==> src/rtl/sys_cmd_master.sv <==
// ---------------------------------------------------------------------------
// sys_cmd_master
//   Host-side initiator for the UART register/ALU command protocol.
//   It takes one command and sends it as a frame, one byte per tx handshake.
//   It then collects the response bytes from the UART receiver and returns
//   one result word, with error and timeout flags.
//
// Ports
//   CLK, RST        clock, synchronous active-high reset
//   cmd_*           command request (valid/ready) and its fields
//   tx_byte/valid   frame byte towards the UART transmitter
//   tx_ready        transmitter can accept a byte
//   rx_*            response byte strobe from the UART receiver, with its
//                   parity and stop-bit error flags
//   rsp_valid       one-cycle completion pulse
//   rsp_data        result word (RD: {00,byte}; ALU: {byte1,byte0}; WR: 0)
//   rsp_err         a parity or stop error was seen on a response byte
//   rsp_timeout     the response timed out
//   busy            the master is not idle
// ---------------------------------------------------------------------------
module sys_cmd_master #(
    parameter int DATA_WIDTH     = 8,
    parameter int ADDR_WIDTH     = 4,
    parameter int ALU_FUN_WIDTH  = 4,
    parameter int ALU_OUT_WIDTH  = 16,
    parameter int TIMEOUT_CYCLES = 4096
) (
    input  logic                     CLK,
    input  logic                     RST,
    input  logic                     cmd_valid,
    output logic                     cmd_ready,
    input  logic [1:0]               cmd_type,
    input  logic [ADDR_WIDTH-1:0]    cmd_addr,
    input  logic [DATA_WIDTH-1:0]    cmd_wdata,
    input  logic [DATA_WIDTH-1:0]    cmd_op_a,
    input  logic [DATA_WIDTH-1:0]    cmd_op_b,
    input  logic [ALU_FUN_WIDTH-1:0] cmd_alu_fun,
    output logic [DATA_WIDTH-1:0]    tx_byte,
    output logic                     tx_valid,
    input  logic                     tx_ready,
    input  logic [DATA_WIDTH-1:0]    rx_byte,
    input  logic                     rx_valid,
    input  logic                     rx_par_err,
    input  logic                     rx_stp_err,
    output logic                     rsp_valid,
    output logic [ALU_OUT_WIDTH-1:0] rsp_data,
    output logic                     rsp_err,
    output logic                     rsp_timeout,
    output logic                     busy
);

    localparam int TCNT_W = (TIMEOUT_CYCLES > 2) ? $clog2(TIMEOUT_CYCLES) : 1;

    localparam logic [DATA_WIDTH-1:0] HDR_WR  = DATA_WIDTH'(8'hAA);
    localparam logic [DATA_WIDTH-1:0] HDR_RD  = DATA_WIDTH'(8'hBB);
    localparam logic [DATA_WIDTH-1:0] HDR_ALU = DATA_WIDTH'(8'hCC);
    localparam logic [DATA_WIDTH-1:0] HDR_NOP = DATA_WIDTH'(8'hDD);

    typedef enum logic [1:0] {
        S_IDLE     = 2'd0,
        S_SEND     = 2'd1,
        S_WAIT_RSP = 2'd2,
        S_DONE     = 2'd3
    } state_t;

    state_t state, state_nxt;

    logic [DATA_WIDTH-1:0]    frame_q [4];
    logic [DATA_WIDTH-1:0]    frame_d [4];
    logic [2:0]               flen_q, flen_d;
    logic [1:0]               nexp_q, nexp_d;
    logic [1:0]               idx_q;
    logic [1:0]               rcnt_q;
    logic [TCNT_W-1:0]        tcnt_q;
    logic [ALU_OUT_WIDTH-1:0] rsp_data_q;
    logic                     rsp_err_q;
    logic                     rsp_timeout_q;

    logic accept, tx_fire, tx_last, rx_take, rx_last, tmo_hit;

    function automatic logic [DATA_WIDTH-1:0] zext_addr(input logic [ADDR_WIDTH-1:0] a);
        zext_addr = '0;
        zext_addr[ADDR_WIDTH-1:0] = a;
    endfunction

    function automatic logic [DATA_WIDTH-1:0] zext_fun(input logic [ALU_FUN_WIDTH-1:0] f);
        zext_fun = '0;
        zext_fun[ALU_FUN_WIDTH-1:0] = f;
    endfunction

    // Frame image built from the live command fields; latched on acceptance.
    always_comb begin
        frame_d[0] = HDR_WR;
        frame_d[1] = '0;
        frame_d[2] = '0;
        frame_d[3] = '0;
        flen_d     = 3'd3;
        nexp_d     = 2'd0;
        case (cmd_type)
            2'd0: begin
                frame_d[0] = HDR_WR;
                frame_d[1] = zext_addr(cmd_addr);
                frame_d[2] = cmd_wdata;
                flen_d     = 3'd3;
                nexp_d     = 2'd0;
            end
            2'd1: begin
                frame_d[0] = HDR_RD;
                frame_d[1] = zext_addr(cmd_addr);
                flen_d     = 3'd2;
                nexp_d     = 2'd1;
            end
            2'd2: begin
                frame_d[0] = HDR_ALU;
                frame_d[1] = cmd_op_a;
                frame_d[2] = cmd_op_b;
                frame_d[3] = zext_fun(cmd_alu_fun);
                flen_d     = 3'd4;
                nexp_d     = 2'd2;
            end
            default: begin
                frame_d[0] = HDR_NOP;
                frame_d[1] = zext_fun(cmd_alu_fun);
                flen_d     = 3'd2;
                nexp_d     = 2'd2;
            end
        endcase
    end

    // cmd_ready is held low while reset is asserted so every output reads 0
    // during reset; it rises in the first cycle with RST low.
    assign cmd_ready = (state == S_IDLE) && !RST;
    assign accept    = cmd_valid && cmd_ready;
    assign tx_fire   = (state == S_SEND) && tx_ready;
    assign tx_last   = tx_fire && ({1'b0, idx_q} == (flen_q - 3'd1));
    assign rx_take   = (state == S_WAIT_RSP) && rx_valid;
    assign rx_last   = rx_take && ((rcnt_q + 2'd1) == nexp_q);
    // The counter would reach TIMEOUT_CYCLES-1 at this edge; a byte in the
    // same cycle takes priority.
    assign tmo_hit   = (state == S_WAIT_RSP) && !rx_valid
                       && (tcnt_q == TCNT_W'(TIMEOUT_CYCLES - 2));

    always_comb begin
        state_nxt = state;
        case (state)
            S_IDLE:     if (accept) state_nxt = S_SEND;
            S_SEND:     if (tx_last) state_nxt = (nexp_q == 2'd0) ? S_DONE : S_WAIT_RSP;
            S_WAIT_RSP: if (rx_last || tmo_hit) state_nxt = S_DONE;
            default:    state_nxt = S_IDLE;
        endcase
    end

    // Control and result state.
    always_ff @(posedge CLK) begin
        if (RST) begin
            state         <= S_IDLE;
            flen_q        <= 3'd0;
            nexp_q        <= 2'd0;
            idx_q         <= 2'd0;
            rcnt_q        <= 2'd0;
            tcnt_q        <= '0;
            rsp_data_q    <= '0;
            rsp_err_q     <= 1'b0;
            rsp_timeout_q <= 1'b0;
        end else begin
            state <= state_nxt;
            if (accept) begin
                flen_q        <= flen_d;
                nexp_q        <= nexp_d;
                idx_q         <= 2'd0;
                rcnt_q        <= 2'd0;
                tcnt_q        <= '0;
                rsp_data_q    <= '0;
                rsp_err_q     <= 1'b0;
                rsp_timeout_q <= 1'b0;
            end
            if (tx_fire) begin
                idx_q <= idx_q + 2'd1;
            end
            if (tx_last) begin
                tcnt_q <= '0;
            end
            if (rx_take) begin
                rcnt_q <= rcnt_q + 2'd1;
                tcnt_q <= '0;
                if (rcnt_q == 2'd0) begin
                    rsp_data_q[DATA_WIDTH-1:0] <= rx_byte;
                end else begin
                    rsp_data_q[2*DATA_WIDTH-1:DATA_WIDTH] <= rx_byte;
                end
                if (rx_par_err || rx_stp_err) begin
                    rsp_err_q <= 1'b1;
                end
            end else if (state == S_WAIT_RSP) begin
                tcnt_q <= tcnt_q + 1'b1;
            end
            if (tmo_hit) begin
                rsp_timeout_q <= 1'b1;
            end
        end
    end

    // Frame bytes are plain data; they are only observed while in SEND.
    always_ff @(posedge CLK) begin
        if (accept) begin
            for (int i = 0; i < 4; i++) begin
                frame_q[i] <= frame_d[i];
            end
        end
    end

    assign tx_valid    = (state == S_SEND);
    assign tx_byte     = (state == S_SEND) ? frame_q[idx_q] : '0;
    assign rsp_valid   = (state == S_DONE);
    assign rsp_data    = rsp_data_q;
    assign rsp_err     = rsp_err_q;
    assign rsp_timeout = rsp_timeout_q;
    assign busy        = (state != S_IDLE);

endmodule

==> config.mk <==
export PLATFORM = ihp-sg13g2
export DESIGN_NAME = sys_cmd_master
export DESIGN_NICKNAME = d
export VERILOG_FILES = /design/src/rtl/sys_cmd_master.sv
export SDC_FILE = /design/constraint.sdc
export NUM_CORES = 1
export LEC_CHECK = 0
export BUFFER_PORTS_ARGS = -buffer_cell sg13g2_buf_2
export CAP_MARGIN = 20
export CORE_MARGIN = 22
export CORE_UTILIZATION = 47
export CTS_CLUSTER_DIAMETER = 80
export CTS_CLUSTER_SIZE = 6
export DETAILED_ROUTE_END_ITERATION = 16
export PLACE_DENSITY_LB_ADDON = 0.3
export RECOVER_POWER = 50
export SLEW_MARGIN = 20
export SYNTH_ARGS = -nofsm -noshare
export SYNTH_HDL_FRONTEND = slang
export SYNTH_SLANG_ARGS = --single-unit
export TNS_END_PERCENT = 100
==> constraint.sdc <==
create_clock -name CLK -period 1.35 [get_ports CLK]
set_clock_uncertainty 0.15 [all_clocks]
set_input_delay 0.3375 -clock CLK [delete_from_list [all_inputs] [get_ports CLK]]
set_output_delay 0.3375 -clock CLK [all_outputs]
set_load 0.02 [all_outputs]
**Word level (Yosys, flattened, before mapping)**

Memory sizes are Yosys's and may differ from the RTL's. A register that Yosys moved wholly into a read port is not among the register bits.
Cells that the tools add are included.

- RAM bits: 32
- Register bits: 41
- Memories: 1
- Output and inout port bits: 30
- Input bits: 49

- Equal/unequal tests: 11
- Add/sub/neg operators: 4
- Reduce and logical (&&, ||, !) cells: 23
- Multiplexer cells: 30

Memories:

| name | words | width | read ports | clocked after Yosys merged registers in | wr ports | line | text |
|---|---|---|---|---|---|---|---|
| frame_q | 4 | 8 | 1 | 1 | 4 | 68 | `logic [DATA_WIDTH-1:0] frame_q [4];` |

Operators by type and width:

| kind | count |
|---|---|
| $pmux W15 S3 | 1 |
| $mux W12 | 3 |
| $mux W16 | 2 |
| $mux W8 | 3 |
| $mux W2 | 8 |
| $pmux W8 S2 | 1 |
| $add A12 B1 Y12 const B | 1 |
| $eq A12 B12 Y1 const B | 1 |
| $logic_and A1 B1 Y1 | 8 |
| $logic_not A2 Y1 | 4 |
| $mux W1 | 8 |
| $reduce_bool A2 Y1 | 4 |
| $eq A2 B2 Y1 const B | 3 |
| $pmux W2 S3 | 1 |
| $pmux W3 S2 | 1 |
| $add A2 B1 Y2 const B | 2 |
| $eq A2 B1 Y1 const B | 2 |
| $mux W4 | 1 |
| $ne A2 B1 Y1 const B | 2 |
| $pmux W2 S2 | 1 |
| $eq A2 B3 Y1 | 1 |
| $reduce_and A3 Y1 | 1 |
| $reduce_bool A3 Y1 | 1 |
| $sub A3 B1 Y3 const B | 1 |
| other kinds (5) | 7 |

**Logic depth before layout (Yosys ltp)**

Gate-level depths: netlist of run 1.

- Depth in word-level cells: 7
- Mapped depth: 7

**Worst setup path before layout of run 1**

No wires, ideal clock.

- Kind: input port to flip-flop
- Start: input RST
- End: register nexp_q[0]
- Stages: 7
- Arrival: 1.043 ns
- Path slack: 0.030 ns
- Data required time: 1.073 ns
- Setup time: 0.127 ns
- Buffers on the path: 3
- Cells stage by stage: buf_8 nor3_2 and2_1 buf_2 buf_4 nand3b_1 a21oi_1

- Cells in the longest elaborated chain, start to end: 3

RTL lines:

| element | line | text |
|---|---|---|
| start, declared | 29 | `input logic RST,` |
| $logic_not A1 Y1 | 132 | `assign cmd_ready = (state == S_IDLE) && !RST;` |
| $logic_and A1 B1 Y1 | 132 |  |
| via cmd_ready | 31 | `output logic cmd_ready,` |
| $logic_and A1 B1 Y1 | 133 | `assign accept = cmd_valid && cmd_ready;` |
| end signal, assigned | 169 | `nexp_q <= nexp_d;` |
| end, declared | 71 | `logic [1:0] nexp_q, nexp_d;` |

The timed path passes the listed nets, and every way through them passes these cells.
A chain may end at the register's enable or synchronous reset.

==> metrics list, run 1 <==
* Maximum frequency from static timing analysis: 646 MHz
- The worst setup path is launched from a flop.
* Number of standard cells after synthesis: 379
- Clock tree from TritonCTS: built
- Number of antenna violations at the first check in global routing: 0
- Iteration count of the initial detailed-routing pass: 4
- WHS: 0.0210 ns
* Crit path required time: 0.86 ns
* Initial core utilization: 0.477
* Compound-cell area share of the yosys netlist: 0.166
* Period minus WS final: 1.55 ns
- STA puts the critical path data arrival time at 1.06 ns.
- Final cell count without fillers: 600
- After detailed routing, the number of remaining DRC violations is 0.
- Share of final-layout standard cells stronger than drive strength 1: 0.232
* Max Slew Vio Count: 0
* Overall global routing resource usage: 0.0716
- In this run the cell area measured after placement is 7580 um^2.
- Number of global-route vias before repair: 3166
- For this design the ratio of total power to cell area is 554 nW/um^2.
- Largest family of logic cells by synthesized area: simple AND/OR/NAND/NOR gates
- Post-route clock period utilization: 1.15
- Number of buffers added by the clock tree synthesis step: 17
- For this run, the number of Yosys warnings is 1.
* Final net count: 637
- Entering global routing, the biggest net connects 17 pins.
* Worst slew slack as a fraction of its limit: 0.899
- Clock transition at path regs: 0.03 ns
- Setup repair after global routing could not meet its margin everywhere.
* Floorplan Core Area: 13000 um^2
- Path type of the worst setup path: flop to output port
* Utilization after layout: 0.662
- The clock reaches the later pin of the worst-skew pair after 0.33 ns.
- Counting every sink on the clock net gives 66.
- Once placement completed, the tool counted placed cells totaling 544.
- For this run, the register share of the synthesized area comes to 0.521.
- Number of levels the H-tree was split into: 4
* Proportion of synthesized area in mux cells: 0.0330
* Final worst setup slack: -0.197 ns
- Along the worst path, the maximum fanout reaches 3.
* Final Hold Violating Endpoints: 0
- The cell area that synthesis handed to floorplanning was 6210 um^2.
- The completed layout was analyzed and its total power is 4.77 mW.
- The count of nets left with antenna violations once routing finished came out at 0.
- Count of routing violations after the opening detailed-route iteration: 158
- Average wire length per cell after detail routing: 22.8 um
- Top Ports: 79
* Vert. Die Dim: 159 um
- Global routing finished with a remaining overflow of 0.
- The floorplan step defined a die boundary enclosing 25300 um^2.
- Average size of a mapped cell: 16.4 um^2
* Weighted congestion at the end of routability-driven global placement: 0.531
- Setup TNS: -2.25 ns
- Post-route standard cell area excluding fillers: 8620 um^2
- Parity-gate share of the synthesized area counting xor and xnor cells: 0.00935
* Number of inserted filler cells in the final layout: 660
* Number of setup violations in the final report: 58
- Post-place setup slack: 0.00193 ns
- Row generation in the floorplan step produced 30 rows.
* Number of antenna repair diodes: 0
* Port Buffers: 78
* Largest buffer count on any clock path: 2
- The tree is rooted in a sg13g2_buf_4.
* Leakage power figure: 331 nW
* Horiz. Die Dim: 159 um
- Using the TritonRoute via totals, the vias-per-cell ratio works out to 5.44.
- Min-delay worst type: primary input to flop
- The number of max-fanout violations in the final report is 1.
- Most used flip-flop cell after synthesis: sg13g2_dfrbpq_1
* Routed vias: 3264
- Kind of capture point of the worst setup path: output port
- The design received a total of 0 well taps at floorplan.
* Area share of and/or/nand/nor cells after synthesis: 0.216
- Post-detailed-routing wire length: 13.7 mm
- In this run, synthesis produced a sequential element count of 66.
- For the pin with the worst max-slew slack, the measured transition is 0.254 ns.
* HPWL after detailed placement: 10.1 mm
- The first global-routing pass estimated 20.5 mm of wire.
- Cell variety after synth: 34
- Across the VDD grid, the largest voltage drop is 6.15 mV.
- The flow ran to the end, but the final reports show violations.
- The tool flagged a number of max-cap violations equal to 0.
* Violations in the final reports: max-fanout violations, negative setup slack
- Synth-to-layout area growth: 38.7%
## power breakdown
group,internal [mW],switching (mW)
combinational,0.240,0.214
clock,0.923,0.564
sequential,2.78,0.0460
total,3.95,0.824
## Yosys cell counts, types with 4 or more instances
cell              n  area [um^2]
sg13g2_buf_2      7         63.5
sg13g2_nor2b_1   18          163
sg13g2_a21o_1     8          102
sg13g2_nand2b_1   7         63.5
sg13g2_mux2_1     5         90.7
sg13g2_nand4_1    5         54.4
sg13g2_and2_1     8         72.6
sg13g2_dfrbpq_1  66         3230
sg13g2_nor2_1    35          254
sg13g2_buf_1     14          102
sg13g2_nand2_1   27          196
sg13g2_xnor2_1    4         58.1
sg13g2_o21ai_1   38          345
sg13g2_inv_1     18         98.0
sg13g2_nor3_1    16          145
sg13g2_a21oi_1   38          345
sg13g2_a22oi_1   21          228
sg13g2_nand3_1   18          163
## per-layer routing
| layer | GRT usage | up-vias | wire length, um |
|---|---|---|---|
| Metal3 | 0.101 | 123 | 5300 |
| Metal2 | 0.198 | 1399 | 7710 |
| Metal4 | 0 | 0 | 638 |
| Metal5 | 0 | - | 0 |
| Metal1 | - | 1742 | - |
## cell usage in the layout, fill, tap and decap left out, types with 3 or more instances in the layout
cell,n
sg13g2_buf_8,34
sg13g2_nand3b_1,3
sg13g2_nand4_1,5
sg13g2_nand2_1,25
sg13g2_buf_4,8
sg13g2_a22oi_1,21
sg13g2_nor3_1,13
sg13g2_a21oi_1,35
sg13g2_tiehi,66
sg13g2_inv_1,29
sg13g2_buf_1,58
sg13g2_mux4_1,3
sg13g2_nor2_1,31
sg13g2_nand3_1,18
sg13g2_mux2_1,5
sg13g2_dfrbpq_1,60
sg13g2_xnor2_1,4
sg13g2_nor3_2,5
sg13g2_dfrbpq_2,6
sg13g2_o21ai_1,38
sg13g2_nand2b_1,7
sg13g2_nor2b_1,17
sg13g2_and2_1,8
sg13g2_nor2_2,7
sg13g2_a21o_1,8
sg13g2_a21oi_2,3
sg13g2_buf_2,64
## final cells by class
cell class                      count  area [um^2]  share of cell area
Clock buffer                       17          392              0.0455
Clock inverter                     14         76.2             0.00884
Inverter                           18          114              0.0133
Multi-Input combinational cell    269         2710               0.314
Sequential cell                    66         3240               0.377
Tie cell                           66          479              0.0556
Timing Repair Buffer              150         1610               0.186
## sequential cells by signal, summed over array words and instances, names as in the netlist, named ones only
name and flops:
state 2, rsp_err 1, rsp_data 16, flen_q 3
nexp_q 2, rsp_timeout 1, idx_q 2, tcnt_q 12
frame_q 23, rcnt_q 2
## final timing paths
kind,startpoint,to,slack [ns],depth (start not counted)
min,cmd_op_a[6],frame_q[1][6],0.02,3
min reg2reg,frame_q[1][3],frame_q[1][3],0.13,2
max,flop,tx_byte[3],-0.20,6
max reg2reg,state[0],frame_q[2][2],-0.04,9
## worst max-delay path: stages, from the launching register on
cell	delay (ns)
sg13g2_dfrbpq_2	0.21
sg13g2_buf_2	0.09
sg13g2_buf_8	0.07
sg13g2_nand2b_1	0.06
sg13g2_o21ai_1	0.12
sg13g2_a21oi_1	0.06
sg13g2_buf_2	0.11
## kinds of logic after synthesis
family                    count (synthesis)
and+or+nand+nor                         151
xor gates and xnor gates                  4
muxes                                     8
DFF                                      66
buffers and inverters                    43
AOI/OAI and AO/OA                       106
other                                     1
## timing repair
item | CTS | global route
resized for setup | 20 | 39
setup buffers | 8 | 16
pin swaps | 6 | 16
setup endpoints to repair | 12 | 21
hold endpoints to repair | 0 | 2
hold buffers | 0 | 2
Power figures use the tool's default switching activity.
==> run 2, diff against run 1 <==
Settings changed: BUFFER_PORTS_ARGS -buffer_cell sg13g2_buf_2 to -buffer_cell sg13g2_buf_1, CORE_MARGIN 22 to default.
==> metrics list, run 2 (synthesized netlist as in run 1, its figures left out) <==
* Result of the run: complete, but fails checks
* Violations in the final reports: max-fanout violations, negative setup slack
- The hold violation count in the final report was 0 (unchanged).
- Average wire length per cell after detail routing: 21.4 um (-6.0%)
- Number of setup violations in the final report: 20 (-66%)
- In this run the critical register-to-register path is launched from state[0].
- Logic pwr share: 0.088 (-0.007)
- Reg2reg setup slack: -0.05 ns (about the same)
- The max-slew headroom at the worst pin was 0.922 (+0.0227).
- Switching share of power: 0.178 (+0.00479)
* Crit-path slowest cell: sg13g2_dfrbpq_2
- The required time at the worst-slack endpoint was 0.86 ns (about the same).
- The buffers plus inverters on the worst setup path is 2 (-1).
* Top Family by Delay on Critical Path: buffers and inverters
- Most common cell after layout, fill and taps aside: sg13g2_buf_1
- The worst hold path begins at cmd_op_a[6].
- Area of the die: 22500 um^2 (-11%)
- Total design power: 4.77 mW (about the same)
* Clock transition at path regs: 0.03 ns (about the same)
- The design internal power was 3.92 mW (-0.63%).
* Post-place setup slack: -0.0319 ns (-0.0338 ns)
- End point of the worst hold path: frame_q[1][6]
- The leakage power came to 336 nW (+1.4%).
- Min-delay worst type: primary input to flop
- Synth-to-layout area growth: 34.5%
* Maximum frequency from static timing analysis: 659 MHz (+2.0%)
* CTS sink count: 66 (unchanged)
- The maximum resistive drop on vdd is 7.37 mV (+20%).
* Top Ports: 79 (unchanged)
- The vias after detailed routing came to 3221 (-1.3%).
- Floorplan Core Area: 13000 um^2 (-0.42%)
- The sum of net half-perimeters after detailed placement was 9.79 mm (-3.3%).
- Setup TNS: -1.50 ns (+0.747 ns)
* Multi-input gate area in the final layout: 2660 um^2 (-1.5%)
- The final wirelength came to 12.7 mm (-7.1%).
- DRT antenna net count: 0 (unchanged)
- The iteration count of the initial detailed-routing pass was 4 (unchanged).
* Share of final-layout standard cells stronger than drive strength 1: 0.132 (-0.100)
* Maximum number of pins on one net before global-route repair: 17 (unchanged)
- Top reg by flops: frame_q
* Number of flip-flops in the largest register: 23 (unchanged)
* Pins over their fanout limit: 1 (unchanged)
- Vert. Die Dim: 150 um (-5.7%)
- The post-detailed-route DRC marker count is 0 (unchanged).
- CP Max Fanout: 6 (+3)
* Clock latency at the later pin of the worst-skew pair: 0.33 ns (about the same)
- Worst hold path stage count: 3 (unchanged)
* Average vias per placed instance: 5.43 (-0.15%)
* Post-route clock period utilization: 1.12 (-0.0221)
- The final weighted congestion in routability-driven placement is 0.536 (+0.90%).
* Number of buffers added by the clock tree synthesis step: 17 (unchanged)
- Number of global-route vias before repair: 3167 (+0.032%)
- Number of inserted filler cells in the final layout: 664 (+0.61%)
* Overall global routing resource usage: 0.0788 (+0.00725)
- Biggest cell delay along the critical path: 0.20 ns (about the same)
* Power Density: 571 nW/um^2 (+3.1%)
* Global-route wire length before repair: 19.8 mm (-3.4%)
- GR Overflow Total: 0 (unchanged)
- The cell sitting at the root of the clock tree is a sg13g2_buf_4.
- The final hold slack was 0.00981 ns (-0.0112 ns).
- The net total in the final layout came to 630 (-1.1%).
- Transition time of the tightest slew-check pin: 0.197 ns (-0.0569 ns)
- Path type of the worst setup path: flop to output port
- The flip-flop and latch area was 3250 um^2 (+0.11%).
- Switching pwr: 0.846 mW (+2.7%)
- Number of levels the H-tree was split into: 4 (unchanged)
- The number of pins exceeding their max-slew limit in the final report was 0 (unchanged).
- The post-layout utilization of the core is 0.645 (-0.0175).
* Number of antenna repair diodes: 0 (unchanged)
- Tapcell Cnt: 0 (unchanged)
- Clock tree from TritonCTS: built
* Largest buffer count on any clock path: 2 (unchanged)
* Final worst setup slack: -0.167 ns (+0.0299 ns)
* Kind of capture point of the worst setup path: output port
- The initial detailed-routing violation count came to 200 (+27%).
- The data arrival time of the worst path came to 1.03 ns (-0.03 ns).
- The sequential group share of total power was 0.594 (about the same).
- Port Buffers: 78 (unchanged)
* Number of rows created at floorplan: 30 (unchanged)
- The count of cells along the worst register-to-register path is 9 (unchanged).
* Leading cell types in the layout, fill and taps excluded: sg13g2_buf_1, sg13g2_tiehi, sg13g2_dfrbpq_1, sg13g2_o21ai_1, sg13g2_a21oi_1
* Part of the total power dissipated in the clock network: 0.318 (+0.006)
* Critical Path, Cell by Cell: buf_8 -> o21ai_1 -> a22oi_1 -> nor2b_1 -> buf_2
* Startpoint class of the critical path: flop
- Horiz. Die Dim: 150 um (-5.7%)
* End of the worst register-to-register path: frame_q[2][2]
* Initial core utilization: 0.479 (+0.00201)
* Maximum Capacitance Violations: 0 (unchanged)
- Period minus WS final: 1.52 ns (-0.0299 ns)
- The initial antenna violation count is 0 (unchanged).
* RSZ-0062 raised after global routing: true
-- run 2: cell types whose count changed in the layout (fill, tap and decap cells not counted), moves of 2 or more --
cell             change
sg13g2_buf_2        -51
sg13g2_buf_1        +49
sg13g2_buf_4         -3
sg13g2_nor3_1        +3
sg13g2_nor3_2        -3
sg13g2_a21oi_1       +2
sg13g2_a21oi_2       -2
sg13g2_dfrbpq_1      -2
sg13g2_dfrbpq_2      +2
sg13g2_nor2_1        +2
sg13g2_nor2_2        -2
-- run 2: power by group through the flow --
stage | logic, mW | registers, mW | clock network, mW
2_1_floorplan | 0.234 | 2.83 | 0
3_3_place_gp | 0.346 | 2.85 | 0
3_5_place_dp | 0.354 | 2.86 | 0
4_1_cts | 0.377 | 2.83 | 1.54
5_1_grt | 0.461 | 2.84 | 1.64
6_report | 0.421 | 2.83 | 1.51
-- run 2: worst max-delay path by stage --
stage	end	slack, ns	cells past startpoint
floorplan	nexp_q[0]	0.03	7
global placement	frame_q[2][6]	-0.0006	7
detailed placement	tcnt_q[11]	-0.03	7
CTS	tx_byte[6]	-0.18	5
global route	tx_byte[5]	-0.23	5
finish	tx_byte[6]	-0.17	5
-- run 2: repair_timing --
item | 4_1_cts | 5_1_grt
gates resized for setup | 23 | 32
endpoints found under the setup margin | 12 | 30
hold buffers | 1 | 1
setup buffers | 6 | 10
hold endpoints to repair | 1 | 1
pin swaps | 6 | 11
-- run 2: per-layer routing --
layer | vias to the layer above | routed length [um] | GRT usage
Metal5 | - | 2 | 0
Metal4 | 2 | 380 | 0.00124
Metal3 | 75 | 5030 | 0.114
Metal2 | 1425 | 7260 | 0.212
Metal1 | 1719 | - | -
-- run 2: through the flow --
step	instance area (um^2)	cells
after global placement	7480	544
after detailed placement	7480	544
after CTS	8080	582
final	8350	593
after floorplan	6680	444
after global routing	8350	593
-- run 2: cell type report --
type / count / share of cell area
clock buffer: 17 / 0.0469
clock inverter: 14 / 0.00912
inverter: 18 / 0.0130
multi-input combinational: 269 / 0.319
sequential: 66 / 0.389
tie: 66 / 0.0573
timing repair buffer: 143 / 0.166
-- run 2: tightest hold or removal path: stages --
cell and delay, ns:
sg13g2_buf_1 0.05, sg13g2_nand3_1 0.04, sg13g2_o21ai_1 0.04
==> run 3, diff against run 2 <==
Settings changed: BUFFER_PORTS_ARGS -buffer_cell sg13g2_buf_1 to -buffer_cell sg13g2_buf_4.
==> metrics list, run 3 (synthesized netlist as in run 1, its figures left out) <==
- The run finished, with violations left.
- Violations in the final reports: max-fanout violations, negative setup slack
- The average routed wire per standard cell is 21.8 um (+2.1%).
- Cell internal power dissipation: 3.96 mW (+1.0%)
- The share of total power in combinational logic came to 0.098 (+0.010).
- GR Overflow Total: 0 (unchanged)
- Clock tree from TritonCTS: built
- Share of power burned in registers: 0.591 (-0.003)
- Global-route wire length before repair: 20.4 mm (+3.1%)
- Number of cells traversed by the worst register-to-register path: 9 (unchanged)
- The data arrival time of the worst path was 1.01 ns (-0.02 ns).
- Leakage power figure: 318 nW (-5.3%)
* Number of levels the H-tree was split into: 4 (unchanged)
* Clock transition at path regs: 0.03 ns (about the same)
- The final hold slack was 0.0231 ns (+0.0133 ns).
* Maximum Capacitance Violations: 0 (unchanged)
* Transition time of the tightest slew-check pin: 0.219 ns (+0.0219 ns)
- Horiz. Die Dim: 150 um (unchanged)
- RSZ-0062 raised after global routing: true
- Pins over their fanout limit: 1 (unchanged)
- HPWL after detailed placement: 10.1 mm (+3.2%)
- The count of standard-cell rows came to 30 (unchanged).
- Most common cell after layout, fill and taps aside: sg13g2_tiehi
* Area of the die: 22500 um^2 (unchanged)
- Floorplan Core Area: 13000 um^2 (unchanged)
- The iteration count of the initial detailed-routing pass is 5 (+1).
- DRC violations left: 0 (unchanged)
* Part of the total power dissipated in the clock network: 0.311 (-0.007)
- CTS placed an instance of sg13g2_buf_4 at the clock tree root.
* Count of routing violations after the opening detailed-route iteration: 167 (-17%)
* Max Slew Vio Count: 0 (unchanged)
* Reg2Reg Launch Point: state[0]
- Post-route clock period utilization: 1.11 (-0.0142)
* Number of global-route vias before repair: 3224 (+1.8%)
* Clock latency at the later pin of the worst-skew pair: 0.33 ns (about the same)
- The initial antenna violation count is 0 (unchanged).
* Reg2reg setup slack: -0.03 ns (+0.02 ns)
- Endpoint of the most critical setup path: tx_byte[1]
- The worst hold path begins at cmd_op_a[6].
- The number of antenna cells inserted was 0 (unchanged).
* CP Max Fanout: 8 (+2)
- Number of inserted filler cells in the final layout: 675 (+1.7%)
- The number of buffers inserted during clock tree synthesis came to 17 (unchanged).
- STA classifies the critical path startpoint as a flop.
- Post-place setup slack: 0.00619 ns (+0.0380 ns)
- Kind of capture point of the worst setup path: output port
- The reported net switching power was 0.816 mW (-3.5%).
- Worst hold path stage count: 3 (unchanged)
- Path type of the worst setup path: flop to output port
- Tapcell Cnt: 0 (unchanged)
- DRT antenna net count: 0 (unchanged)
- The vias after detailed routing was 3173 (-1.5%).
* Weighted congestion at the end of routability-driven global placement: 0.535 (-0.21%)
- The I/O pin total came to 79 (unchanged).
- The number of failing setup endpoints in the final timing report is 26 (+30%).
- The final wirelength came to 12.9 mm (+1.6%).
- Final Hold Violating Endpoints: 0 (unchanged)
- The peak clock frequency supported by timing came to 667 MHz (+1.3%).
* Average vias per placed instance: 5.38 (-0.99%)
- Total design power: 4.78 mW (+0.20%)
- Leading cell types in the layout, fill and taps excluded: sg13g2_tiehi, sg13g2_dfrbpq_1, sg13g2_buf_4, sg13g2_buf_1
- The ratio of cells with drive above 1 in the final layout came to 0.208 (+0.0769).
- The tightest min-delay check is of the primary input to flop type.
- The minimum period implied by the final worst setup slack was 1.50 ns (-0.0191 ns).
* Final net count: 627 (-0.48%)
- Worst slew slack as a fraction of its limit: 0.913 (-0.00874)
* Top reg by flops: frame_q
- Number of flip-flops in the largest register: 23 (unchanged)
- Maximum resistive drop on vdd: 12.8 mV (+74%)
* Initial core utilization: 0.479 (unchanged)
- The overall fraction of global-route tracks in use came to 0.0807 (+0.00185).
- Largest buffer count on any clock path: 2 (unchanged)
- Switching share of power: 0.171 (-0.00661)
- # hold bufs at CTS: 0 (-1)
- CTS sink count: 66 (unchanged)
* Synth-to-layout area growth: 39.5%
- The required time at the worst-slack endpoint is 0.86 ns (about the same).
- The quantity of I/O buffers inserted on ports was 78 (unchanged).
* Vert. Die Dim: 150 um (unchanged)
- The most critical setup path has its startpoint at state[0].
* Final worst setup slack: -0.148 ns (+0.0191 ns)
- Power Density: 551 nW/um^2 (-3.4%)
- Maximum number of pins on one net before global-route repair: 17 (unchanged)
run 3: metal layers:
metal / vias up / routed length (um) / GRT usage
Metal3: 79 / 5070 / 0.117
Metal5: - / 12 / 0
Metal4: 4 / 362 / 0
Metal2: 1375 / 7440 / 0.216
Metal1: 1715 / - / -
run 3: worst min-delay path by stage:
stage	to	slack, ns
2_1_floorplan	frame_q[1][3]	0.11
3_5_place_dp	frame_q[1][2]	0.13
6_report	frame_q[1][6]	0.02
3_3_place_gp	frame_q[1][3]	0.12
4_1_cts	frame_q[3][1]	0.009
5_1_grt	frame_q[3][0]	0.006
run 3: timing repair:
item                       CTS  global route
setup buffers                5             8
pin swaps                    5            12
gates resized for setup     11            26
setup endpoints to repair   12            28
run 3: cell type report:
cell class | count | area (um^2) | area share
Sequential cell | 66 | 3240 | 0.374
Timing Repair Buffer | 140 | 1680 | 0.194
Inverter | 18 | 103 | 0.0119
Multi-Input combinational cell | 269 | 2690 | 0.311
Clock buffer | 17 | 392 | 0.0452
Clock inverter | 14 | 76.2 | 0.00880
Tie cell | 66 | 479 | 0.0553
run 3: worst max-delay path, stage by stage, from the launching register on:
cell             delay (ns)
sg13g2_dfrbpq_2        0.19
sg13g2_nor2b_2         0.13
sg13g2_buf_8           0.10
sg13g2_buf_1           0.07
sg13g2_and2_1          0.11
sg13g2_buf_8           0.08
run 3: power by group through the flow:
stage          logic [mW]  clock network, mW  registers [mW]
3_3_place_gp        0.412                  0            2.85
6_report            0.468               1.48            2.82
4_1_cts             0.446               1.51            2.82
2_1_floorplan       0.234                  0            2.83
3_5_place_dp        0.423                  0            2.85
5_1_grt             0.510               1.61            2.83
run 3: metrics by stage:
stage                     utilization  setup TNS [ns]  cells  instance area (um^2)
final                           0.669           -1.57    590                  8660
after global routing            0.669           -5.70    590                  8660
after CTS                       0.668           -1.45    583                  8650
after detailed placement        0.624               0    547                  8080
after global placement          0.624               0    547                  8080
after floorplan                     -               0    444                  6680
